Note: the PDK is modified. The flow below ran on ASAP7 with modified .lib files, in which the cells' delays, pin capacitances and power were randomly rescaled. The results are therefore not those of the original ASAP7. The other PDK files (.lef, .gds, wire RC) are unchanged.

File: src/rtl/ibex_lsu_pkg.sv
// ibex_lsu_pkg: shared types and helpers for the split-access load/store unit.
//   lsu_size_e : access size as log2 of the byte count
//   ls_fsm_e   : request/response sequencer states
//   be_calc    : 2*NB-bit byte-enable footprint of an access starting at a
//                beat offset; the low NB bits belong to part A, the high NB
//                bits to part B.
package ibex_lsu_pkg;

  typedef enum logic [1:0] {
    SZ_BYTE   = 2'd0,
    SZ_HALF   = 2'd1,
    SZ_WORD   = 2'd2,
    SZ_DOUBLE = 2'd3
  } lsu_size_e;

  typedef enum logic [1:0] {
    IDLE      = 2'd0,
    REQ_A     = 2'd1,
    REQ_B     = 2'd2,
    WAIT_RESP = 2'd3
  } ls_fsm_e;

  // Widest supported beat is 8 bytes, so the footprint never exceeds 16 bits.
  localparam int unsigned MaxNB = 8;

  function automatic logic [2*MaxNB-1:0] be_calc(input logic [2:0]  off,
                                                  input lsu_size_e   size,
                                                  input int unsigned nb);
    logic [2*MaxNB-1:0] lane;
    logic [2*MaxNB-1:0] keep;
    lane = ((16'd1 << (4'd1 << size)) - 16'd1) << off;
    keep = (nb >= MaxNB) ? 16'hFFFF : ((16'd1 << (2 * nb)) - 16'd1);
    return lane & keep;
  endfunction

endpackage

File: src/rtl/ibex_lsu_rdata_align.sv
// ibex_lsu_rdata_align: combinational load-data assembly and extension.
//   rdata_a  : beat captured from part A's response
//   rdata_b  : beat on the bus in the final response cycle
//   off      : byte offset of the access inside the beat
//   size     : access size (clamped to the beat width)
//   split    : access spans two beats (A supplies the low bytes)
//   sign_ext : sign-extend from the top byte of the access
//   result   : LSB-aligned, extended load value
module ibex_lsu_rdata_align
  import ibex_lsu_pkg::*;
#(
  parameter int unsigned DataWidth = 32
) (
  input  logic [DataWidth-1:0]         rdata_a,
  input  logic [DataWidth-1:0]         rdata_b,
  input  logic [$clog2(DataWidth/8)-1:0] off,
  input  lsu_size_e                    size,
  input  logic                         split,
  input  logic                         sign_ext,
  output logic [DataWidth-1:0]         result
);

  localparam int unsigned NB   = DataWidth / 8;
  localparam int unsigned OffW = $clog2(NB);

  // Two-beat window: a split access reads A above 'off' then B from byte 0,
  // so one right shift by 'off' bytes handles both the split and single case.
  logic [2*DataWidth-1:0] cat;
  logic [DataWidth-1:0]   sh;
  logic [1:0]             sz_c;
  logic [OffW-1:0]        last;
  logic                   fill;

  assign cat  = split ? {rdata_b, rdata_a} : {{DataWidth{1'b0}}, rdata_b};
  assign sz_c = (size > 2'(OffW)) ? 2'(OffW) : size;
  assign last = OffW'((4'd1 << sz_c) - 4'd1);

  for (genvar i = 0; i < NB; i++) begin : g_lane
    logic [OffW:0] src;
    assign src            = (OffW+1)'(i) + {1'b0, off};
    assign sh[8*i +: 8]   = cat[{src, 3'b000} +: 8];
    assign result[8*i +: 8] = (OffW'(i) <= last) ? sh[8*i +: 8] : {8{fill}};
  end

  assign fill = sign_ext & sh[{last, 3'b111}];

endmodule

File: src/rtl/ibex_lsu_split_wide.sv
// ibex_lsu_split_wide: load/store unit between EX and a 32/64-bit data bus.
// The request is registered at acceptance; misaligned accesses are split into
// part A (aligned beat) and part B (next beat), with B's request issued while
// A's response may still be in flight. Optional response timeout aborts the
// access and drains late responses before the next request is accepted.
//   clk_i, rst_i            : clock, synchronous active-high reset
//   lsu_*_i / lsu_ready_o   : EX request channel
//   lsu_rdata_o, lsu_valid_o: completion pulse with extended load data
//   lsu_addr_last_o         : address of the last error-free granted part
//   load/store/timeout_err_o: completion error flags, qualified by valid
//   busy_o                  : access or drain in progress
//   data_*                  : data bus request/response channel
module ibex_lsu_split_wide
  import ibex_lsu_pkg::*;
#(
  parameter int unsigned DataWidth   = 32,
  parameter int unsigned AddrWidth   = 32,
  parameter int unsigned RespTimeout = 0
) (
  input  logic                   clk_i,
  input  logic                   rst_i,
  input  logic                   lsu_req_i,
  output logic                   lsu_ready_o,
  input  logic                   lsu_we_i,
  input  logic [1:0]             lsu_size_i,
  input  logic                   lsu_sign_ext_i,
  input  logic [AddrWidth-1:0]   lsu_addr_i,
  input  logic [DataWidth-1:0]   lsu_wdata_i,
  output logic [DataWidth-1:0]   lsu_rdata_o,
  output logic                   lsu_valid_o,
  output logic [AddrWidth-1:0]   lsu_addr_last_o,
  output logic                   load_err_o,
  output logic                   store_err_o,
  output logic                   timeout_err_o,
  output logic                   busy_o,
  output logic                   data_req_o,
  input  logic                   data_gnt_i,
  input  logic                   data_rvalid_i,
  input  logic                   data_err_i,
  input  logic                   data_pmp_err_i,
  output logic [AddrWidth-1:0]   data_addr_o,
  output logic                   data_we_o,
  output logic [DataWidth/8-1:0] data_be_o,
  output logic [DataWidth-1:0]   data_wdata_o,
  input  logic [DataWidth-1:0]   data_rdata_i
);

  localparam int unsigned NB   = DataWidth / 8;
  localparam int unsigned OffW = $clog2(NB);
  localparam int unsigned BW   = 2 * NB;
  localparam int unsigned CntW = (RespTimeout < 2) ? 1 : $clog2(RespTimeout + 1);

  ls_fsm_e              state_q;
  logic [AddrWidth-1:0] addr_q, addr_last_q;
  lsu_size_e            size_q;
  logic                 we_q, sext_q, split_q, err_q;
  // a/b_out: part granted, response pending. a/b_done: part resolved by a
  // response or a PMP fault (b_done is preset for single-beat accesses).
  logic                 a_out_q, b_out_q, a_done_q, b_done_q;
  logic [DataWidth-1:0] wdata_q, rdata_a_q;
  logic [1:0]           drain_q;
  logic [CntW-1:0]      cnt_q, cnt_d;

  logic [OffW-1:0]      off_q, off_in;
  logic                 split_in, illegal_in, accept;
  logic [BW-1:0]        be_full;
  logic [AddrWidth-1:0] addr_a, addr_b;
  logic                 in_req, pmp_a, pmp_b, gnt_a, gnt_b;
  logic                 outstanding, rv, rv_a, rv_b, done, tmo_fire;
  logic                 complete_err, rv_drain;
  logic [1:0]           tmo_drain;
  logic [DataWidth-1:0] rdata_ext;

  // ---------------------------------------------------------------- accept
  assign off_in      = lsu_addr_i[OffW-1:0];
  assign illegal_in  = lsu_size_i > 2'(OffW);
  assign split_in    = (5'(off_in) + (5'd1 << lsu_size_i)) > 5'(NB);
  assign lsu_ready_o = (state_q == IDLE) && (drain_q == 2'd0);
  assign accept      = lsu_req_i & lsu_ready_o;

  // ---------------------------------------------------------------- bus side
  assign off_q   = addr_q[OffW-1:0];
  assign be_full = BW'(be_calc(3'(off_q), size_q, NB));
  assign addr_a  = {addr_q[AddrWidth-1:OffW], {OffW{1'b0}}};
  assign addr_b  = addr_a + AddrWidth'(NB);

  assign in_req = (state_q == REQ_A) || (state_q == REQ_B);
  assign pmp_a  = (state_q == REQ_A) & data_pmp_err_i;
  assign pmp_b  = (state_q == REQ_B) & data_pmp_err_i;
  assign gnt_a  = (state_q == REQ_A) & ~data_pmp_err_i & data_gnt_i;
  assign gnt_b  = (state_q == REQ_B) & ~data_pmp_err_i & data_gnt_i;

  assign data_req_o  = ~rst_i & in_req & ~data_pmp_err_i;
  assign data_we_o   = we_q;
  assign data_addr_o = (state_q == REQ_B) ? addr_b : addr_a;
  assign data_be_o   = (state_q == REQ_B) ? be_full[BW-1:NB] : be_full[NB-1:0];

  // Store data is rotated so each byte lands on its lane in both beats.
  for (genvar j = 0; j < NB; j++) begin : g_wlane
    logic [OffW-1:0] src;
    assign src                   = OffW'(j) - off_q;
    assign data_wdata_o[8*j +: 8] = wdata_q[{src, 3'b000} +: 8];
  end

  // ---------------------------------------------------------------- responses
  // Responses are in order and A is always granted before B, so any rvalid
  // while A is pending belongs to A.
  assign outstanding = (state_q != IDLE) & (a_out_q | b_out_q);
  assign rv          = data_rvalid_i & outstanding;
  assign rv_a        = rv & a_out_q;
  assign rv_b        = rv & ~a_out_q & b_out_q;
  assign done        = (state_q != IDLE) & (a_done_q | pmp_a | rv_a)
                                         & (b_done_q | pmp_b | rv_b);
  assign rv_drain    = data_rvalid_i & (state_q == IDLE) & (drain_q != 2'd0);

  // Timeout counter runs only while a granted part waits on a silent bus.
  assign tmo_fire = (RespTimeout != 0) & outstanding & ~data_rvalid_i
                  & (cnt_q == CntW'(RespTimeout));
  always_comb begin
    cnt_d = cnt_q;
    if (!outstanding || data_rvalid_i)     cnt_d = '0;
    else if (cnt_q != CntW'(RespTimeout))  cnt_d = cnt_q + 1'b1;
  end
  // A B grant coinciding with the timeout is still owed a response.
  assign tmo_drain = {1'b0, a_out_q} + {1'b0, b_out_q} + {1'b0, gnt_b};

  assign complete_err = err_q | pmp_a | pmp_b | (rv & data_err_i) | tmo_fire;

  ibex_lsu_rdata_align #(.DataWidth(DataWidth)) u_align (
    .rdata_a  (rdata_a_q),
    .rdata_b  (data_rdata_i),
    .off      (off_q),
    .size     (size_q),
    .split    (split_q),
    .sign_ext (sext_q),
    .result   (rdata_ext)
  );

  assign lsu_valid_o     = ~rst_i & (done | tmo_fire);
  assign load_err_o      = lsu_valid_o & ~we_q & complete_err;
  assign store_err_o     = lsu_valid_o & we_q & complete_err;
  assign timeout_err_o   = ~rst_i & tmo_fire;
  assign lsu_rdata_o     = (lsu_valid_o & ~we_q) ? rdata_ext : '0;
  assign lsu_addr_last_o = addr_last_q;
  assign busy_o          = (state_q != IDLE) || (drain_q != 2'd0);

  // ---------------------------------------------------------------- sequencer
  always_ff @(posedge clk_i) begin
    if (rst_i) begin
      state_q     <= IDLE;
      addr_q      <= '0;
      addr_last_q <= '0;
      size_q      <= SZ_BYTE;
      we_q        <= 1'b0;
      sext_q      <= 1'b0;
      split_q     <= 1'b0;
      err_q       <= 1'b0;
      a_out_q     <= 1'b0;
      b_out_q     <= 1'b0;
      a_done_q    <= 1'b0;
      b_done_q    <= 1'b0;
      wdata_q     <= '0;
      rdata_a_q   <= '0;
      drain_q     <= '0;
      cnt_q       <= '0;
    end else begin
      cnt_q <= cnt_d;
      if (rv_drain) drain_q     <= drain_q - 2'd1;
      if (gnt_a)    addr_last_q <= addr_q;
      if (gnt_b)    addr_last_q <= addr_b;
      if (rv_a)     rdata_a_q   <= data_rdata_i;
      if (state_q == IDLE) begin
        if (accept) begin
          addr_q   <= lsu_addr_i;
          size_q   <= lsu_size_e'(lsu_size_i);
          we_q     <= lsu_we_i;
          sext_q   <= lsu_sign_ext_i;
          wdata_q  <= lsu_wdata_i;
          split_q  <= split_in & ~illegal_in;
          a_out_q  <= 1'b0;
          b_out_q  <= 1'b0;
          // An illegal size resolves both parts up front and completes with
          // an error from WAIT_RESP without touching the bus.
          a_done_q <= illegal_in;
          b_done_q <= illegal_in | ~split_in;
          err_q    <= illegal_in;
          state_q  <= illegal_in ? WAIT_RESP : REQ_A;
        end
      end else if (done) begin
        state_q <= IDLE;
      end else if (tmo_fire) begin
        state_q <= IDLE;
        drain_q <= tmo_drain;
      end else begin
        err_q <= complete_err;
        if (rv_a)  begin a_out_q <= 1'b0; a_done_q <= 1'b1; end
        if (rv_b)  begin b_out_q <= 1'b0; b_done_q <= 1'b1; end
        if (pmp_a) a_done_q <= 1'b1;
        if (pmp_b) b_done_q <= 1'b1;
        if (gnt_a) a_out_q  <= 1'b1;
        if (gnt_b) b_out_q  <= 1'b1;
        if ((state_q == REQ_A) && (pmp_a || gnt_a))
          state_q <= split_q ? REQ_B : WAIT_RESP;
        if ((state_q == REQ_B) && (pmp_b || gnt_b))
          state_q <= WAIT_RESP;
      end
    end
  end

endmodule

File: config.mk
export PLATFORM = asap7
export DESIGN_NAME = ibex_lsu_split_wide
export DESIGN_NICKNAME = d
export VERILOG_FILES = /design/src/rtl/ibex_lsu_pkg.sv /design/src/rtl/ibex_lsu_rdata_align.sv /design/src/rtl/ibex_lsu_split_wide.sv
export SDC_FILE = /design/constraint.sdc
export NUM_CORES = 1
export LEC_CHECK = 0
export ABC_AREA = 1
export BUFFER_PORTS_ARGS = -buffer_cell BUFx2_ASAP7_75t_R
export CORE_ASPECT_RATIO = 0.75
export CORE_MARGIN = 1
export CORE_UTILIZATION = 45
export CORNER = TC
export CTS_CLUSTER_DIAMETER = 5
export DETAILED_ROUTE_END_ITERATION = 10
export PLACE_DENSITY = 0.79
export SYNTH_ARGS = -nofsm -noshare
export SYNTH_HDL_FRONTEND = slang
export SYNTH_SLANG_ARGS = --single-unit
export TC_NLDM_LIB_FILES = /design/modified/asap7sc7p5t_AO_RVT_TT_nldm_211120.lib /design/modified/asap7sc7p5t_INVBUF_RVT_TT_nldm_220122.lib /design/modified/asap7sc7p5t_OA_RVT_TT_nldm_211120.lib /design/modified/asap7sc7p5t_SIMPLE_RVT_TT_nldm_211120.lib /design/modified/asap7sc7p5t_SEQ_RVT_TT_nldm_220123.lib
File: constraint.sdc
# times in ps, capacitances in fF
create_clock -name clk_i -period 1120 [get_ports clk_i]
set_input_delay 112 -clock clk_i [delete_from_list [all_inputs] [get_ports clk_i]]
set_output_delay 112 -clock clk_i [all_outputs]
set_load 5 [all_outputs]
File: asap7_excerpts/config.mk
# From asap7/config.mk (excerpt)
# The design's config.mk overrides what is set with ?=.
export DONT_USE_CELLS          = *x1p*_ASAP7* *xp*_ASAP7*
export DONT_USE_CELLS          += SDF* ICG*
export MIN_ROUTING_LAYER       ?= M2
export MIN_CLK_ROUTING_LAYER   ?= M4
export MAX_ROUTING_LAYER       ?= M7
File: asap7_excerpts/tech.lef
# From asap7/lef/asap7_tech_1x_201209.lef (excerpt)
LAYER M1
  TYPE ROUTING ;
  DIRECTION VERTICAL ;
  PITCH 0.036 ;
  WIDTH 0.018 ;
END M1
LAYER M2
  TYPE ROUTING ;
  DIRECTION HORIZONTAL ;
  WIDTH 0.018 ;
  PITCH 0.045 0.036 ;
END M2
LAYER M3
  TYPE ROUTING ;
  DIRECTION VERTICAL ;
  PITCH 0.036 ;
  WIDTH 0.018 ;
END M3
LAYER M4
  TYPE ROUTING ;
  DIRECTION HORIZONTAL ;
  PITCH 0.048 ;
  WIDTH 0.024 ;
END M4
LAYER M5
  TYPE ROUTING ;
  DIRECTION VERTICAL ;
  PITCH 0.048 ;
  WIDTH 0.024 ;
END M5
LAYER M6
  TYPE ROUTING ;
  DIRECTION HORIZONTAL ;
  PITCH 0.064 ;
  WIDTH 0.032 ;
END M6
LAYER M7
  TYPE ROUTING ;
  DIRECTION VERTICAL ;
  PITCH 0.064 ;
  WIDTH 0.032 ;
  TYPE ROUTING ;
  DIRECTION VERTICAL ;
END M7
# From asap7/lef/asap7sc7p5t_28_R_1x_220121a.lef (excerpt)
SITE asap7sc7p5t
  CLASS CORE ;
  SIZE 0.054 BY 0.270 ;
END asap7sc7p5t
File: asap7_excerpts/setRC.tcl
# From asap7/setRC.tcl (excerpt)
# Resistance in kohm and capacitance in fF, per um of wire. Final timing uses extracted values instead.
set_layer_rc -layer M2 -resistance 4.62311E-02 -capacitance 1.84542E-01
set_layer_rc -layer M3 -resistance 3.63251E-02 -capacitance 1.53955E-01
set_layer_rc -layer M4 -resistance 2.03083E-02 -capacitance 1.89434E-01
set_layer_rc -layer M5 -resistance 1.93005E-02 -capacitance 1.71593E-01
set_layer_rc -layer M6 -resistance 1.18619E-02 -capacitance 1.76146E-01
set_layer_rc -layer M7 -resistance 1.25311E-02 -capacitance 1.47030E-01
set_wire_rc -signal -resistance 3.23151E-02 -capacitance 1.73323E-01
set_wire_rc -clock -resistance 5.13971E-02 -capacitance 1.44549E-01
File: asap7_excerpts/modified/cells.lib
/* Modified .lib (not the original ASAP7 values) */
/* Excerpt of the modified library that the flow read. It holds, for a selection of cell families,
   the type with the most total area after synthesis (run 1). It also covers part of the worst setup
   path after layout (run 1). Delay tables are given for some arcs of that path, cut to the rows and
   columns near its slews and loads. The other tables are samples, cut to their first index points.
   Units and nominal conditions, the same in each file, are given once. Other cells, attributes and
   tables are omitted. */
/* /design/modified/asap7sc7p5t_AO_RVT_TT_nldm_211120.lib (modified) */
library (asap7sc7p5t_AO_RVT_TT_nldm_211120) {
  delay_model : table_lookup;
  capacitive_load_unit (1,ff);
  leakage_power_unit : "1pW";
  time_unit : "1ps";
  voltage_unit : "1V";
  nom_voltage : 0.7;
  lu_table_template (delay_template_7x7_x1) {
    variable_1 : input_net_transition;
    variable_2 : total_output_net_capacitance;
  }
  power_lut_template (power_template_7x7_x1) {
    variable_1 : input_transition_time;
    variable_2 : total_output_net_capacitance;
  }
  cell (AO21x1_ASAP7_75t_R) {
    area : 0.08748;
    leakage_power () {
      value : 146.813;
    }
    pin (Y) {
      direction : output;
      function : "(A1 * A2) + (B)";
      internal_power () {
        related_pin : "B";
        when : "(!A1 * !A2)";
        rise_power (power_template_7x7_x1) {
          index_1 ("5, 10");
          index_2 ("0.72, 1.44, 2.88");
          values ( \
            "0.105115, 0.109331, 0.112783", \
            "0.100788, 0.104766, 0.108345" \
          );
        }
      }
    }
    pin (A1) {
      direction : input;
      capacitance : 0.683911;
      rise_capacitance : 0.683911;
      fall_capacitance : 0.673399;
    }
    pin (A2) {
      direction : input;
      capacitance : 0.701125;
      rise_capacitance : 0.701125;
      fall_capacitance : 0.70062;
    }
    pin (B) {
      direction : input;
      capacitance : 0.702007;
      rise_capacitance : 0.694347;
      fall_capacitance : 0.702007;
    }
  }
  cell (AOI21x1_ASAP7_75t_R) {
    area : 0.11664;
    pin (Y) {
      direction : output;
      function : "(!A1 * !B) + (!A2 * !B)";
      timing () {
        related_pin : "A2";
        timing_sense : negative_unate;
        timing_type : combinational;
        cell_rise (delay_template_7x7_x1) {
          index_1 ("40, 80, 160");
          index_2 ("0.72, 1.44, 2.88");
          values ( \
            "16.9693, 20.5019, 26.7252", \
            "21.8133, 26.2236, 34.0285", \
            "28.4193, 34.2215, 44.3693" \
          );
        }
      }
    }
    pin (A1) {
      direction : input;
      capacitance : 1.3684;
      rise_capacitance : 1.35156;
      fall_capacitance : 1.3684;
    }
    pin (A2) {
      direction : input;
      capacitance : 1.18485;
      rise_capacitance : 1.18485;
      fall_capacitance : 1.18383;
    }
    pin (B) {
      direction : input;
      capacitance : 1.39528;
      rise_capacitance : 1.39528;
      fall_capacitance : 1.39285;
    }
  }
}
/* /design/modified/asap7sc7p5t_INVBUF_RVT_TT_nldm_220122.lib (modified) */
library (asap7sc7p5t_INVBUF_RVT_TT_nldm_211120) {
  lu_table_template (delay_template_7x7_x1) {
    variable_1 : input_net_transition;
    variable_2 : total_output_net_capacitance;
  }
  cell (BUFx2_ASAP7_75t_R) {
    area : 0.0729;
    leakage_power () {
      value : 87.3126;
    }
    pin (Y) {
      direction : output;
      function : "A";
      timing () {
        related_pin : "A";
        timing_sense : positive_unate;
        timing_type : combinational;
        cell_fall (delay_template_7x7_x1) {
          index_1 ("40, 80, 160");
          index_2 ("2.88, 5.76");
          values ( \
            "38.7691, 44.8986", \
            "49.3519, 55.7969", \
            "64.0376, 70.9495" \
          );
        }
      }
    }
    pin (A) {
      direction : input;
      capacitance : 0.512908;
      rise_capacitance : 0.512908;
      fall_capacitance : 0.512861;
    }
  }
  cell (INVx1_ASAP7_75t_R) {
    area : 0.04374;
    leakage_power () {
      value : 57.2979;
    }
    pin (Y) {
      direction : output;
      function : "!A";
    }
    pin (A) {
      direction : input;
      capacitance : 0.551736;
      rise_capacitance : 0.551736;
      fall_capacitance : 0.551486;
    }
  }
  cell (INVx2_ASAP7_75t_R) {
    area : 0.05832;
    pin (Y) {
      direction : output;
      function : "!A";
      timing () {
        related_pin : "A";
        timing_sense : negative_unate;
        timing_type : combinational;
        cell_rise (delay_template_7x7_x1) {
          index_1 ("40, 80, 160, 320");
          index_2 ("11.52, 23.04");
          values ( \
            "58.2123, 91.4036", \
            "79.1874, 113.893", \
            "108.9, 155.391", \
            "149.772, 213.903" \
          );
        }
      }
    }
    pin (A) {
      direction : input;
      capacitance : 1.0616;
      rise_capacitance : 1.0616;
      fall_capacitance : 1.06053;
    }
  }
}
/* /design/modified/asap7sc7p5t_OA_RVT_TT_nldm_211120.lib (modified) */
library (asap7sc7p5t_OA_RVT_TT_nldm_211120) {
  lu_table_template (delay_template_7x7_x1) {
    variable_1 : input_net_transition;
    variable_2 : total_output_net_capacitance;
  }
  power_lut_template (power_template_7x7_x1) {
    variable_1 : input_transition_time;
    variable_2 : total_output_net_capacitance;
  }
  cell (OA21x2_ASAP7_75t_R) {
    area : 0.10206;
    leakage_power () {
      value : 202.717;
    }
    pin (Y) {
      direction : output;
      function : "(A1 * B) + (A2 * B)";
      internal_power () {
        related_pin : "B";
        when : "(!A1 * A2)";
        rise_power (power_template_7x7_x1) {
          index_1 ("5, 10, 20");
          index_2 ("1.44, 2.88, 5.76");
          values ( \
            "0.187079, 0.196119, 0.205292", \
            "0.183091, 0.191859, 0.201265", \
            "0.178583, 0.182643, 0.192859" \
          );
        }
      }
    }
    pin (A1) {
      direction : input;
      capacitance : 0.687808;
      rise_capacitance : 0.67846;
      fall_capacitance : 0.687808;
    }
    pin (A2) {
      direction : input;
      capacitance : 0.725265;
      rise_capacitance : 0.724066;
      fall_capacitance : 0.725265;
    }
    pin (B) {
      direction : input;
      capacitance : 0.710091;
      rise_capacitance : 0.710091;
      fall_capacitance : 0.700738;
    }
  }
  cell (OAI21x1_ASAP7_75t_R) {
    area : 0.11664;
    pin (Y) {
      direction : output;
      function : "(!A1 * !A2) + (!B)";
      timing () {
        related_pin : "A1";
        timing_sense : negative_unate;
        timing_type : combinational;
        cell_rise (delay_template_7x7_x1) {
          index_1 ("5, 10, 20");
          index_2 ("2.88, 5.76, 11.52");
          values ( \
            "22.6046, 36.0299, 62.7932", \
            "24.5022, 37.8842, 64.6927", \
            "28.4812, 41.8457, 68.5363" \
          );
        }
      }
    }
    pin (A1) {
      direction : input;
      capacitance : 1.37938;
      rise_capacitance : 1.37938;
      fall_capacitance : 1.36034;
    }
    pin (A2) {
      direction : input;
      capacitance : 1.1811;
      rise_capacitance : 1.1811;
      fall_capacitance : 1.181;
    }
    pin (B) {
      direction : input;
      capacitance : 1.55086;
      rise_capacitance : 1.5482;
      fall_capacitance : 1.55086;
    }
  }
}
/* /design/modified/asap7sc7p5t_SIMPLE_RVT_TT_nldm_211120.lib (modified) */
library (asap7sc7p5t_SIMPLE_RVT_TT_nldm_211120) {
  lu_table_template (delay_template_7x7_x1) {
    variable_1 : input_net_transition;
    variable_2 : total_output_net_capacitance;
  }
  cell (AND2x2_ASAP7_75t_R) {
    area : 0.08748;
    leakage_power () {
      value : 158.773;
    }
    pin (Y) {
      direction : output;
      function : "(A * B)";
      timing () {
        related_pin : "A";
        timing_sense : positive_unate;
        timing_type : combinational;
        cell_rise (delay_template_7x7_x1) {
          index_1 ("5, 10");
          index_2 ("1.44, 2.88, 5.76");
          values ( \
            "28.6475, 33.9301, 43.1081", \
            "30.4333, 35.6999, 44.9132" \
          );
        }
      }
    }
    pin (A) {
      direction : input;
      capacitance : 0.463993;
      rise_capacitance : 0.463993;
      fall_capacitance : 0.451299;
    }
    pin (B) {
      direction : input;
      capacitance : 0.505269;
      rise_capacitance : 0.504984;
      fall_capacitance : 0.505269;
    }
  }
  cell (NAND2x1_ASAP7_75t_R) {
    area : 0.08748;
    leakage_power () {
      value : 75.7255;
    }
    pin (Y) {
      direction : output;
      function : "(!A) + (!B)";
      timing () {
        related_pin : "A";
        timing_sense : negative_unate;
        timing_type : combinational;
        cell_rise (delay_template_7x7_x1) {
          index_1 ("5, 10");
          index_2 ("0.72, 1.44, 2.88");
          values ( \
            "15.877, 20.4122, 29.2579", \
            "18.5015, 23.1856, 32.0018" \
          );
        }
      }
    }
    pin (A) {
      direction : input;
      capacitance : 1.22783;
      rise_capacitance : 1.22783;
      fall_capacitance : 1.18292;
    }
    pin (B) {
      direction : input;
      capacitance : 1.22801;
      rise_capacitance : 1.22617;
      fall_capacitance : 1.22801;
    }
  }
  cell (NOR2x1_ASAP7_75t_R) {
    area : 0.08748;
    leakage_power () {
      value : 102.578;
    }
    pin (Y) {
      direction : output;
      function : "(!A * !B)";
      timing () {
        related_pin : "B";
        timing_sense : negative_unate;
        timing_type : combinational;
        cell_fall (delay_template_7x7_x1) {
          index_1 ("160, 320");
          index_2 ("5.76, 11.52, 23.04");
          values ( \
            "81.9522, 116.682, 168.595", \
            "110.934, 157.614, 228.985" \
          );
        }
      }
    }
    pin (A) {
      direction : input;
      capacitance : 1.16158;
      rise_capacitance : 1.11794;
      fall_capacitance : 1.16158;
    }
    pin (B) {
      direction : input;
      capacitance : 1.17993;
      rise_capacitance : 1.17993;
      fall_capacitance : 1.17706;
    }
  }
  cell (OR3x1_ASAP7_75t_R) {
    area : 0.08748;
    leakage_power () {
      value : 106.689;
    }
    pin (Y) {
      direction : output;
      function : "(A) + (B) + (C)";
      timing () {
        related_pin : "A";
        timing_sense : positive_unate;
        timing_type : combinational;
        cell_rise (delay_template_7x7_x1) {
          index_1 ("5, 10");
          index_2 ("0.72, 1.44, 2.88");
          values ( \
            "19.1588, 23.5656, 31.9402", \
            "21.5718, 25.9703, 34.3581" \
          );
        }
      }
    }
    pin (A) {
      direction : input;
      capacitance : 0.573764;
      rise_capacitance : 0.573764;
      fall_capacitance : 0.57173;
    }
    pin (B) {
      direction : input;
      capacitance : 0.53647;
      rise_capacitance : 0.525491;
      fall_capacitance : 0.53647;
    }
    pin (C) {
      direction : input;
      capacitance : 0.536748;
      rise_capacitance : 0.524744;
      fall_capacitance : 0.536748;
    }
  }
  cell (TIELOx1_ASAP7_75t_R) {
    area : 0.04374;
    leakage_power () {
      value : 1.72181;
    }
    pin (L) {
      direction : output;
      function : "0";
    }
  }
  cell (XOR2x2_ASAP7_75t_R) {
    area : 0.16038;
    leakage_power () {
      value : 145.97;
    }
    pin (Y) {
      direction : output;
      function : "(A * !B) + (!A * B)";
      timing () {
        related_pin : "A";
        timing_sense : positive_unate;
        timing_type : combinational;
        when : "!B";
        cell_rise (delay_template_7x7_x1) {
          index_1 ("5, 10, 20");
          index_2 ("1.44, 2.88");
          values ( \
            "26.205, 30.6492", \
            "27.5773, 32.0185", \
            "30.1218, 34.5423" \
          );
        }
      }
    }
    pin (A) {
      direction : input;
      capacitance : 1.16946;
      rise_capacitance : 1.06572;
      fall_capacitance : 1.16946;
    }
    pin (B) {
      direction : input;
      capacitance : 1.23448;
      rise_capacitance : 1.23448;
      fall_capacitance : 1.22471;
    }
  }
}
/* /design/modified/asap7sc7p5t_SEQ_RVT_TT_nldm_220123.lib (modified) */
library (asap7sc7p5t_SEQ_RVT_TT_nldm_220123) {
  lu_table_template (delay_template_7x7) {
    variable_1 : input_net_transition;
    variable_2 : total_output_net_capacitance;
  }
  power_lut_template (passive_power_template_7x1) {
    variable_1 : input_transition_time;
  }
  cell (DFFHQNx1_ASAP7_75t_R) {
    area : 0.2916;
    leakage_power () {
      value : 144.734;
    }
    pin (QN) {
      direction : output;
      function : "IQN";
    }
    pin (CLK) {
      direction : input;
      capacitance : 0.59342;
      rise_capacitance : 0.593084;
      fall_capacitance : 0.59342;
      internal_power () {
        when : "(!D * !QN)";
        fall_power (passive_power_template_7x1) {
          index_1 ("5, 10, 20");
          values ( \
            "0.510715, 0.50766, 0.50241" \
          );
        }
      }
    }
    pin (D) {
      direction : input;
      capacitance : 0.698528;
      rise_capacitance : 0.698528;
      fall_capacitance : 0.694632;
    }
    ff (IQN,IQNN) {
      clocked_on : "CLK";
      next_state : "!D";
    }
  }
  cell (DFFHQNx3_ASAP7_75t_R) {
    area : 0.32076;
    pin (QN) {
      direction : output;
      function : "IQN";
      timing () {
        related_pin : "CLK";
        timing_sense : non_unate;
        timing_type : rising_edge;
        cell_fall (delay_template_7x7) {
          index_1 ("10, 20, 40");
          index_2 ("23.04, 46.08");
          values ( \
            "116.281, 147.062", \
            "119.805, 150.588", \
            "125.837, 156.621" \
          );
        }
      }
    }
    pin (CLK) {
      direction : input;
      capacitance : 0.594078;
      rise_capacitance : 0.594078;
      fall_capacitance : 0.59374;
    }
    pin (D) {
      direction : input;
      capacitance : 0.69835;
      rise_capacitance : 0.69835;
      fall_capacitance : 0.694967;
    }
    ff (IQN,IQNN) {
      clocked_on : "CLK";
      next_state : "!D";
    }
  }
}
# results with the modified .lib
# ---- Word-level counts from Yosys, hierarchy flattened
# Index checks and enable logic that the tools add are counted.
dict set report totals {
  reg_bits 142
  input_bits 107
  elab_cells 156
}
dict set report classes {
  n_addsub 12
  order_cmp 7
  eq_ne 4
  n_shift 13
  n_mux 40
  bitwise 41
  reduce_logical 24
}
# op n
set op_table {}
lappend op_table {{$shiftx 64x7->8} 3}
lappend op_table {{$mux 32} 4}
lappend op_table {{$shiftx 32x6->8} 4}
lappend op_table {{$mux 64} 1}
lappend op_table {{$shiftx 64x6->8} 1}
lappend op_table {{$add 32x3->32 const B} 1}
lappend op_table {{$and 1x1->1} 26}
lappend op_table {{$mux 8} 3}
lappend op_table {{$mux 1} 23}
lappend op_table {{$shl 1x4->16 const A} 1}
lappend op_table {{$shl 16x2->8} 1}
lappend op_table {{$sub 16x1->16 const B} 1}
lappend op_table {{$mux 2} 7}
lappend op_table {{$reduce_and 3->1} 4}
lappend op_table {{$reduce_bool 3->1} 4}
lappend op_table {{$or 1x1->1} 9}
lappend op_table {{$add 2x2->3 const A} 2}
lappend op_table {{$lt 5x6->1 const B} 1}
lappend op_table {{$not 1->1} 6}
lappend op_table {{$reduce_and 2->1} 3}
lappend op_table {{$reduce_bool 2->1} 3}
lappend op_table {{$add 2x5->5} 1}
lappend op_table {{$gt 5x3->1 const B} 1}
lappend op_table {{$shl 1x2->5 const A} 1}
lappend op_table {{other kinds (19)} 30}

# ---- Depth between registers and ports, before layout
# Gate-level depths: netlist (run 1).
dict set report depth {
  ltp_word 10
  ltp_mapped 11
  depth_no_buf 10
}

# ---- Hierarchy
# From an unflattened synthesis (run 1), not the netlist that was laid out.
dict set report hier_totals {
  cells_unflattened 1436
  hier_area_um2 161.984
}
# module instances cells_per_inst area_per_inst_um2
set modules_own_cells {}
lappend modules_own_cells {ibex_lsu_split_wide 1 1130 132.693}
lappend modules_own_cells {ibex_lsu_rdata_align 1 306 29.291}

# ---- Worst setup path before layout (run 1)
# Ideal clock, no wire load.
dict set report synth_path {
  path_type {reg-to-output}
  start {register state_q[0]}
  end {output lsu_rdata_o[10]}
  arrival_time_ps 443.9
  t_required_ps 1008.0
  slack_ps 564.1
  path_stages_with_launch 11
  n_path_buf 1
  path_cell_list {DFFHQNx1 -> INVx3 -> NOR2x2 -> NAND2x2 -> AND2x2 -> OAI21x1 -> NAND2x2 -> NOR2x2 -> NAND2x2 -> BUFx6f -> NOR2x2}
}
dict set report synth_via {
  elab_chain_cells 10
  word_cells_on_any_way 19
}
# item line
set synth_lines {}
lappend synth_lines {{from (decl)} ibex_lsu_split_wide.sv:53} ;# ls_fsm_e state_q;
lappend synth_lines {{from (signal assigned)} ibex_lsu_split_wide.sv:187} ;# state_q <= illegal_in ? WAIT_RESP : REQ_A;
lappend synth_lines {{from (signal assigned)} ibex_lsu_split_wide.sv:203} ;# state_q <= split_q ? REQ_B : WAIT_RESP;
lappend synth_lines {{$reduce_bool 2->1} {ibex_lsu_split_wide.sv:108, ibex_lsu_split_wide.sv:112}}
lappend synth_lines {{$and 1x1->1} ibex_lsu_split_wide.sv:108} ;# assign outstanding = (state_q != IDLE) & (a_out_q | b_out_q);
lappend synth_lines {{$and 1x1->1} ibex_lsu_split_wide.sv:109} ;# assign rv = data_rvalid_i & outstanding;
lappend synth_lines {{$and 1x1->1 (on tied branches)} {ibex_lsu_split_wide.sv:110, ibex_lsu_split_wide.sv:111}}
lappend synth_lines {{$or 1x1->1 or $and 1x1->1 (tied branches)} {ibex_lsu_split_wide.sv:112, ibex_lsu_split_wide.sv:111}}
lappend synth_lines {{$and 1x1->1 or $or 1x1->1 (tied branches)} {ibex_lsu_split_wide.sv:112, ibex_lsu_split_wide.sv:113}}
lappend synth_lines {{$and 1x1->1 *} ibex_lsu_split_wide.sv:113} ;# & (b_done_q | pmp_b | rv_b);
lappend synth_lines {{$and 1x1->1 *} ibex_lsu_split_wide.sv:139} ;# assign lsu_valid_o = ~rst_i & (done | tmo_fire);
lappend synth_lines {{net lsu_valid_o} ibex_lsu_split_wide.sv:30} ;# output logic lsu_valid_o,
lappend synth_lines {{$and 1x1->1 *} ibex_lsu_split_wide.sv:143} ;# assign lsu_rdata_o = (lsu_valid_o & ~we_q) ? rdata_ext : '0;
lappend synth_lines {{$mux 32 *} ibex_lsu_split_wide.sv:143}
lappend synth_lines {{to (decl)} ibex_lsu_split_wide.sv:29} ;# output logic [DataWidth-1:0] lsu_rdata_o,
# The timed path passes the listed nets; every way through them passes the cells marked *.

# ---- Final worst setup path (run 1)
dict set report layout_path {
  start {register addr_q[0]}
  end {output lsu_rdata_o[13]}
}
dict set report layout_via {
  elab_chain_cells 7
  word_cells_on_any_way 12
}
# item line
set layout_lines {}
lappend layout_lines {{from (decl)} ibex_lsu_split_wide.sv:54} ;# logic [AddrWidth-1:0] addr_q, addr_last_q;
lappend layout_lines {{from (signal assigned)} ibex_lsu_split_wide.sv:174} ;# addr_q <= lsu_addr_i;
lappend layout_lines {{$add 1x2->3 or $add 2x2->3 (tied branches)} ibex_lsu_rdata_align.sv:40} ;# assign src = (OffW+1)'(i) + {1'b0, off};
lappend layout_lines {{$shiftx 64x7->8} ibex_lsu_rdata_align.sv:41} ;# assign sh[8*i +: 8] = cat[{src, 3'b000} +: 8];
lappend layout_lines {{$bmux 1 s2} ibex_lsu_rdata_align.sv:45} ;# assign fill = sign_ext & sh[{last, 3'b111}];
lappend layout_lines {{$mux 1 (implied by the code)} ibex_lsu_rdata_align.sv:45}
lappend layout_lines {{$and 1x1->1} ibex_lsu_rdata_align.sv:45}
lappend layout_lines {{$mux 8 *} ibex_lsu_rdata_align.sv:42} ;# assign result[8*i +: 8] = (OffW'(i) <= last) ? sh[8*i +: 8] : {8{fill}};
lappend layout_lines {{$mux 32 *} ibex_lsu_split_wide.sv:143}
# Every way passes the cells marked *; elsewhere a longest branch is shown, timed or not. The select of a mux whose other input is x is not followed.

# ---- Use of the excerpt's cells after synthesis (run 1)
# cell_type n area_um2
set synth_cell_usage {}
lappend synth_cell_usage {DFFHQNx1 142 41.407}
lappend synth_cell_usage {AO21x1 210 18.371}
lappend synth_cell_usage {OA21x2 164 16.738}
lappend synth_cell_usage {NOR2x1 150 13.122}
lappend synth_cell_usage {AOI21x1 99 11.547}
lappend synth_cell_usage {BUFx2 111 8.092}
lappend synth_cell_usage {NAND2x1 87 7.611}
lappend synth_cell_usage {INVx1 147 6.430}
lappend synth_cell_usage {AND2x2 41 3.587}
lappend synth_cell_usage {OAI21x1 29 3.383}
lappend synth_cell_usage {XOR2x2 14 2.245}
lappend synth_cell_usage {OR3x1 9 0.787}
lappend synth_cell_usage {INVx2 2 0.117}
lappend synth_cell_usage {TIELOx1 1 0.044}
lappend synth_cell_usage {{other types (21)} 142 17.277}
lappend synth_cell_usage {total 1348 150.757}

# ---- Cell delays on the worst setup path of the routed design (run 1)
# With extracted wires. A load is pins plus wire; the timer also models wire resistance, so a delay can differ from the table's value at that load.
dict set report layout_launch {
  path_type {reg-to-output}
  launch_clock_arrival_ps 101.4
}
# cell_type pins edge_in_out wire_delay_in_ps in_slew_ps output_load_fF cell_delay_ps t_out_ps
set layout_path_arcs {}
lappend layout_path_arcs {DFFHQNx3 CLK->QN rise->fall 0.0 24.2 38.80 138.7 240.1}
lappend layout_path_arcs {INVx2 A->Y fall->rise 3.0 129.9 21.20 129.9 373.0}
lappend layout_path_arcs {NOR2x1 B->Y rise->fall 7.6 186.4 11.44 122.2 502.7}
lappend layout_path_arcs {AO32x1 B1->Y fall->fall 0.9 158.0 1.42 63.5 567.2}
lappend layout_path_arcs {OAI21x1 A1->Y fall->rise 0.1 18.8 4.11 33.5 600.7}
lappend layout_path_arcs {AOI21x1 A1->Y rise->fall 0.4 70.0 12.43 59.7 660.8}
lappend layout_path_arcs {AOI21x1 A2->Y fall->rise 0.6 87.7 2.72 34.0 695.4}
lappend layout_path_arcs {NOR2x2 B->Y rise->fall 0.3 51.6 0.73 18.0 713.7}
lappend layout_path_arcs {BUFx2 A->Y fall->fall 0.1 43.2 5.36 44.5 758.3}
dict set report layout_path_end {
  arrival_time_ps 758.9
  t_required_ps 1008.0
  slack_ps 249.1
}

# results with the modified .lib
==> impl_metrics.tcl, run 1 <==
set metrics [dict create \
    fp.dieH_um 17.9 \
    post_cts_resized 0 \
    synthAdderAreaFrac_pct 0 \
    whs_ps 39.7 \
    clockBufferDepth 2 \
    synthCells 1348 \
    pwr-share-clk_pct 20.5 \
    syn2layout_area_growth_pct 13.8 \
    clock_sinks 142 \
    yosys-top-cells-area "DFFHQNx1 (27%), AO21x1 (12%), OA21x2 (11%), NOR2x1 (8.7%), AOI21x1 (7.7%)" \
    ant_nets 0 \
    p_int_uw 460 \
    synthDistinctLibCells 35 \
    drc 0 \
    seqCellArea_um2 41.5 \
    worstPathArrival_ps 759 \
    ios 247 \
    final_nets 1618 \
    routed_wl_mm 4.09 \
    setup_ws_ps 249 \
    post-cts-setup-buffer-count 0 \
    hold_path.class "in -> reg" \
    grt_usage_pct 11.8 \
    port_buffers 243 \
    ir_worst_vdd_mv 1.67 \
    period_minus_slack_ps 871 \
    grt_pass1_vias 11544 \
    dieWidth_um 23.1 \
    criticalPathCategory "reg -> out" \
    cts_made_buffers 17 \
    yosys_warnings 1 \
    hold_viol_final 0 \
    vias 12818 \
    pwr-share-comb_pct 54.7 \
    hold_buffers 0 \
    instances_no_fill 1640 \
    outcome "finished clean" \
    syn_area_um2 151 \
    p_per_area_nw_per_um2 5070 \
    seq_area_frac_synth_pct 27.5 \
    swShare_pct 47.1 \
    stdcell_area_um2 172 \
    rows 58 \
    p_leak_nw 145 \
    slew_viol_final 0 \
    ys_async_sr_fraction_pct 0 \
    post-place-cells 1608 \
    setup_tns_ps 0 \
    synthXorXnorAreaFrac_pct 1.70 \
    grt_max_degree 61 \
    power_uw 870 \
    cts_tree "built" \
    synth.largest_area_cell "DFFHQNx1" \
    fmax_ghz 1.15 \
    grt_pass1_wl_mm 6.21 \
    synth_comb_area_leader "compound AO/OA/AOI/OAI gates" \
    final-setup-viol-count 0 \
    max_slew_margin_pct 21.7 \
    pwr-share-seq_pct 24.8 \
    cts_root_buffer "BUFx4" \
    avgSynthCellArea_um2 0.112 \
    synth_top_area_share_pct 27.5 \
    fillerInstances 1777 \
    worstMarginPinSlew_ps 251 \
    ff2ff_setup_slack_ps 450 \
    place_area_um2 165 \
    core_area_um2 330 \
    htreeDepth 4 \
    grt_setup_unrepaired "no" \
    dp_hpwl_mm 2.95 \
    startpoint_type "flop" \
    fin_util_pct 52.0 \
    post-place-ws_ps 377 \
    multi_input_area_um2 93.8 \
    initialDrtViolationCount 231 \
    finClkSkew_ps 7.25 \
    post-route-period-util_pct 77.8 \
    drtPass1Iterations 4 \
    dieArea_um2 413 \
    gr-total-overflow 0 \
    required_ps 1008 \
    cap_violations 0 \
    clkLatencyLatePin_ps 101 \
    synth-simple-area-share_pct 21.1 \
    vias_per_cell 7.82 \
    layout-drive-gt1-share_pct 37.1 \
    endpoint_kind "output port" \
    start_util_pct 45.7 \
    worstPathMaxFanout 40 \
    routedWlPerCell_um 2.49 \
    gp_congestion 0.587 \
    ys_seq_elements 142 \
    switchingPower_uw 410 \
    n_antenna_cell 0 \
    ys.flop_type "DFFHQNx1" \
    clk_pin_slew_worst_paths_ps 24 \
    synth-compound-area-share_pct 39.4 \
]
[logic make-up after synthesis]
group | Yosys count
DFF | 142
buffers and inverters | 268
xor gates and xnor gates | 16
other | 1
and+or+nand+nor | 346
AOI/OAI and AO/OA | 575
[worst paths after layout]
check                              startpoint                   to  cells past startpoint
worst min-delay path            lsu_addr_i[1]            addr_q[1]                      2
worst max-delay path                addr_q[0]      lsu_rdata_o[13]                      8
worst max register to register     state_q[0]  lsu_addr_last_o[25]                      8
worst min register to register    wdata_q[16]          wdata_q[16]                      1
[cells in the mapped netlist, types with 2 or more instances]
library cell	number
OAI21x1	29
NOR2x2	9
AOI21x1	99
NAND3x1	3
OA211x2	24
INVx1	147
XNOR2x2	2
DFFHQNx1	142
AND4x1	3
OR3x1	9
XOR2x2	14
OR2x2	2
INVx2	2
NAND2x2	5
AND3x1	29
NOR2x1	150
BUFx3	2
AOI22x1	13
BUFx2	111
BUFx4f	2
AND2x2	41
OA21x2	164
AO32x1	29
NOR3x1	6
NAND2x1	87
AO21x1	210
AOI211x1	6
[registers in the layout, summed over array words and instances, names as in the netlist]
signal	count
addr_q	32
lsu_addr_last_o	32
rdata_a_q	32
wdata_q	32
drain_q	2
size_q	2
state_q	2
a_done_q	1
a_out_q	1
b_done_q	1
b_out_q	1
data_we_o	1
err_q	1
sext_q	1
split_q	1
[metal layers]
| layer | track usage [%] | wire, um |
|---|---|---|
| M3 | 21.1 | 1770 |
| M2 | 29.5 | 1560 |
| M4 | 4.53 | 609 |
| M6 | 0 | 3 |
| M7 | 0 | 0 |
| M5 | 2.81 | 142 |
[cell usage in the layout (no fill, tap or decap), types with 3 or more instances in the layout]
| cell | count |
|---|---|
| AND2x2 | 41 |
| AND3x1 | 29 |
| AND4x1 | 3 |
| AO21x1 | 210 |
| AO32x1 | 29 |
| AOI211x1 | 6 |
| AOI21x1 | 99 |
| AOI22x1 | 13 |
| BUFx10 | 21 |
| BUFx2 | 243 |
| BUFx24 | 3 |
| BUFx3 | 15 |
| BUFx6f | 3 |
| DFFHQNx1 | 139 |
| INVx1 | 142 |
| INVx2 | 4 |
| INVx3 | 5 |
| NAND2x1 | 87 |
| NAND2x2 | 5 |
| NAND3x1 | 3 |
| NOR2x1 | 150 |
| NOR2x2 | 9 |
| NOR3x1 | 6 |
| OA211x2 | 24 |
| OA21x2 | 164 |
| OAI21x1 | 29 |
| OR3x1 | 9 |
| TIELOx1 | 3 |
| XOR2x2 | 14 |
[final cells by class]
| class | count | area share [%] |
|---|---|---|
| inverter | 150 | 3.95 |
| sequential | 142 | 24.2 |
| timing repair buffer | 260 | 11.3 |
| tap | 116 | 1.97 |
| tie | 3 | 0.0765 |
| clock inverter | 6 | 0.467 |
| clock buffer | 26 | 3.37 |
| multi-input combinational | 937 | 54.7 |
[critical path, cell delays in order (launching register included)]
cell	delay, ps
DFFHQNx3	139
INVx2	130
NOR2x1	122
AO32x1	64
OAI21x1	33
AOI21x1	60
AOI21x1	34
NOR2x2	18
BUFx2	45
[power by group through the flow]
stage | Combinational, mW | Clock [mW] | Sequential, mW
finish | 0.475 | 0.178 | 0.216
CTS | 0.475 | 0.179 | 0.216
global placement | 0.471 | 0 | 0.221
detailed placement | 0.473 | 0 | 0.222
floorplan | 0.416 | 0 | 0.203
global route | 0.493 | 0.184 | 0.218
No activity file was read; power rests on OpenSTA's default activity.
==> inputs of run 2 (changes only) <==
- PLACE_DENSITY: 0.79 -> 0.81
- clock period: 1120 -> 710 ps (I/O delays scaled with it)
# results with the modified .lib
==> impl_metrics.tcl, run 2 (synthesized netlist as in run 1, its figures left out) <==
set metrics [dict create \
    dp_hpwl_mm 3.03 \
    power_mw 1.34 \
    max_slew_margin_pct 1.43 \
    drc 0 \
    pwr-share-comb_pct 57.2 \
    start_util_pct 45.7 \
    clkLatencyLatePin_ps 102 \
    layout-drive-gt1-share_pct 39.9 \
    grt_setup_unrepaired "no" \
    swShare_pct 48.3 \
    clock_sinks 142 \
    grt_pass1_wl_mm 6.30 \
    fp.dieH_um 17.9 \
    seqCellArea_um2 41.5 \
    clk_pin_slew_worst_paths_ps 19 \
    clockBufferDepth 2 \
    post-route-period-util_pct 96.8 \
    vias 13062 \
    pwr-share-clk_pct 17.7 \
    grt_pass1_vias 11875 \
    period_minus_slack_ps 687 \
    grt_usage_pct 11.9 \
    setup_ws_ps 22.9 \
    worstPathArrival_ps 616 \
    multi_input_area_um2 93.8 \
    required_ps 639 \
    startpoint_type "flop" \
    crit_family "simple AND/OR/NAND/NOR gates" \
    setup_tns_ps 0 \
    critPathBufInv 3 \
    criticalPathCategory "reg -> out" \
    final-setup-viol-count 0 \
    rows 58 \
    gp_congestion 0.598 \
    slew_viol_final 0 \
    endpoint_kind "output port" \
    post-place-ws_ps 71.2 \
    finClkSkew_ps 7.51 \
    routedWlPerCell_um 2.43 \
    n_antenna_cell 0 \
    drtPass1Iterations 4 \
    dieArea_um2 413 \
    dieWidth_um 23.1 \
    port_buffers 243 \
    fmax_ghz 1.46 \
    cp_slowest_cell "DFFHQNx1" \
    cp_cell_sequence "INVx3, NOR2x2, NAND2x2, AND2x2, OAI21x1, NAND2x2, NOR2x2, NAND2x2, BUFx6f, NOR2x2, BUFx2" \
    p_leak_nw 147 \
    final_cell_mix "BUFx2 (304), AO21x1 (210), OA21x2 (164)" \
    cts_tree "built" \
    core_area_um2 330 \
    p_int_uw 691 \
    routed_wl_mm 4.16 \
    grt_max_degree 69 \
    vias_per_cell 7.65 \
    worstMarginPinSlew_ps 315 \
    gr-total-overflow 0 \
    htreeDepth 4 \
    outcome "finished clean" \
    p_per_area_nw_per_um2 7630 \
    syn2layout_area_growth_pct 16.2 \
    final_nets 1687 \
    switchingPower_uw 645 \
    pwr-share-seq_pct 25.2 \
    max_stage_delay_ps 80 \
    ios 247 \
    cap_violations 0 \
    ir_worst_vdd_mv 2.36 \
    cts_made_buffers 17 \
    hold_viol_final 0 \
    fillerInstances 1702 \
    ant_nets 0 \
    worstPathMaxFanout 32 \
    cts_root_buffer "BUFx4" \
    whs_ps 2.47 \
    fin_util_pct 53.1 \
    initialDrtViolationCount 260 \
    final_common_cell "BUFx2" \
    hold_path.class "in -> reg" \
]
-- run 2: final cells by class --
class / count / area share (%)
sequential: 142 / 23.7
clock inverter: 6 / 0.300
tap: 116 / 1.93
timing repair buffer: 329 / 14.0
inverter: 150 / 3.88
tie: 3 / 0.0749
multi-input combinational: 937 / 53.5
clock buffer: 25 / 2.59
-- run 2: final timing paths --
check,startpoint,end,slack [ps],cells after the start
setup / recovery,state_q[0],lsu_rdata_o[15],23,11
setup reg to reg,state_q[0],lsu_addr_last_o[14],118,10
hold reg to reg,wdata_q[17],wdata_q[17],65,1
hold / removal,lsu_wdata_i[17],wdata_q[17],2,3
-- run 2: timing repair --
action,4_1_cts,5_1_grt
setup endpoints to repair,6,0
hold buffers,52,9
hold endpoints to repair,52,9
setup buffers,0,0
resized for setup,1,0
-- run 2: power groups by stage --
| stage | Clock (mW) | Combinational (mW) | Sequential, mW |
|---|---|---|---|
| after floorplan | 0 | 0.657 | 0.320 |
| after global placement | 0 | 0.749 | 0.344 |
| after detailed placement | 0 | 0.754 | 0.345 |
| after CTS | 0.237 | 0.761 | 0.336 |
| after global routing | 0.244 | 0.792 | 0.339 |
| final | 0.236 | 0.764 | 0.336 |
-- run 2: worst reg2reg max path, stage delays in order, from the launching register on --
cell and delay, ps:
DFFHQNx1 82, INVx3 34, NOR2x2 27, BUFx3 104, AND3x1 86, BUFx3 50, NOR2x1 36, BUFx3 60
AO32x1 57, AO21x1 21, AND2x2 28
-- run 2: layer usage --
layer  vias up  wire (um)  share of wire [%]  global-route usage [%]
M4         163        609                 15                    4.43
M7           -          0                  0                       0
M1        4978          -                  -                       -
M2        6858       1560                 37                    29.0
M5           2        136                3.3                    2.58
M3        1061       1860                 45                    22.2
M6           0          0                  0                       0
-- run 2: through the flow --
step / instance area [um^2] / cells
after floorplan: 151 / 1350
after global placement: 166 / 1616
after detailed placement: 166 / 1616
after CTS: 175 / 1699
after global routing: 175 / 1708
final: 175 / 1708
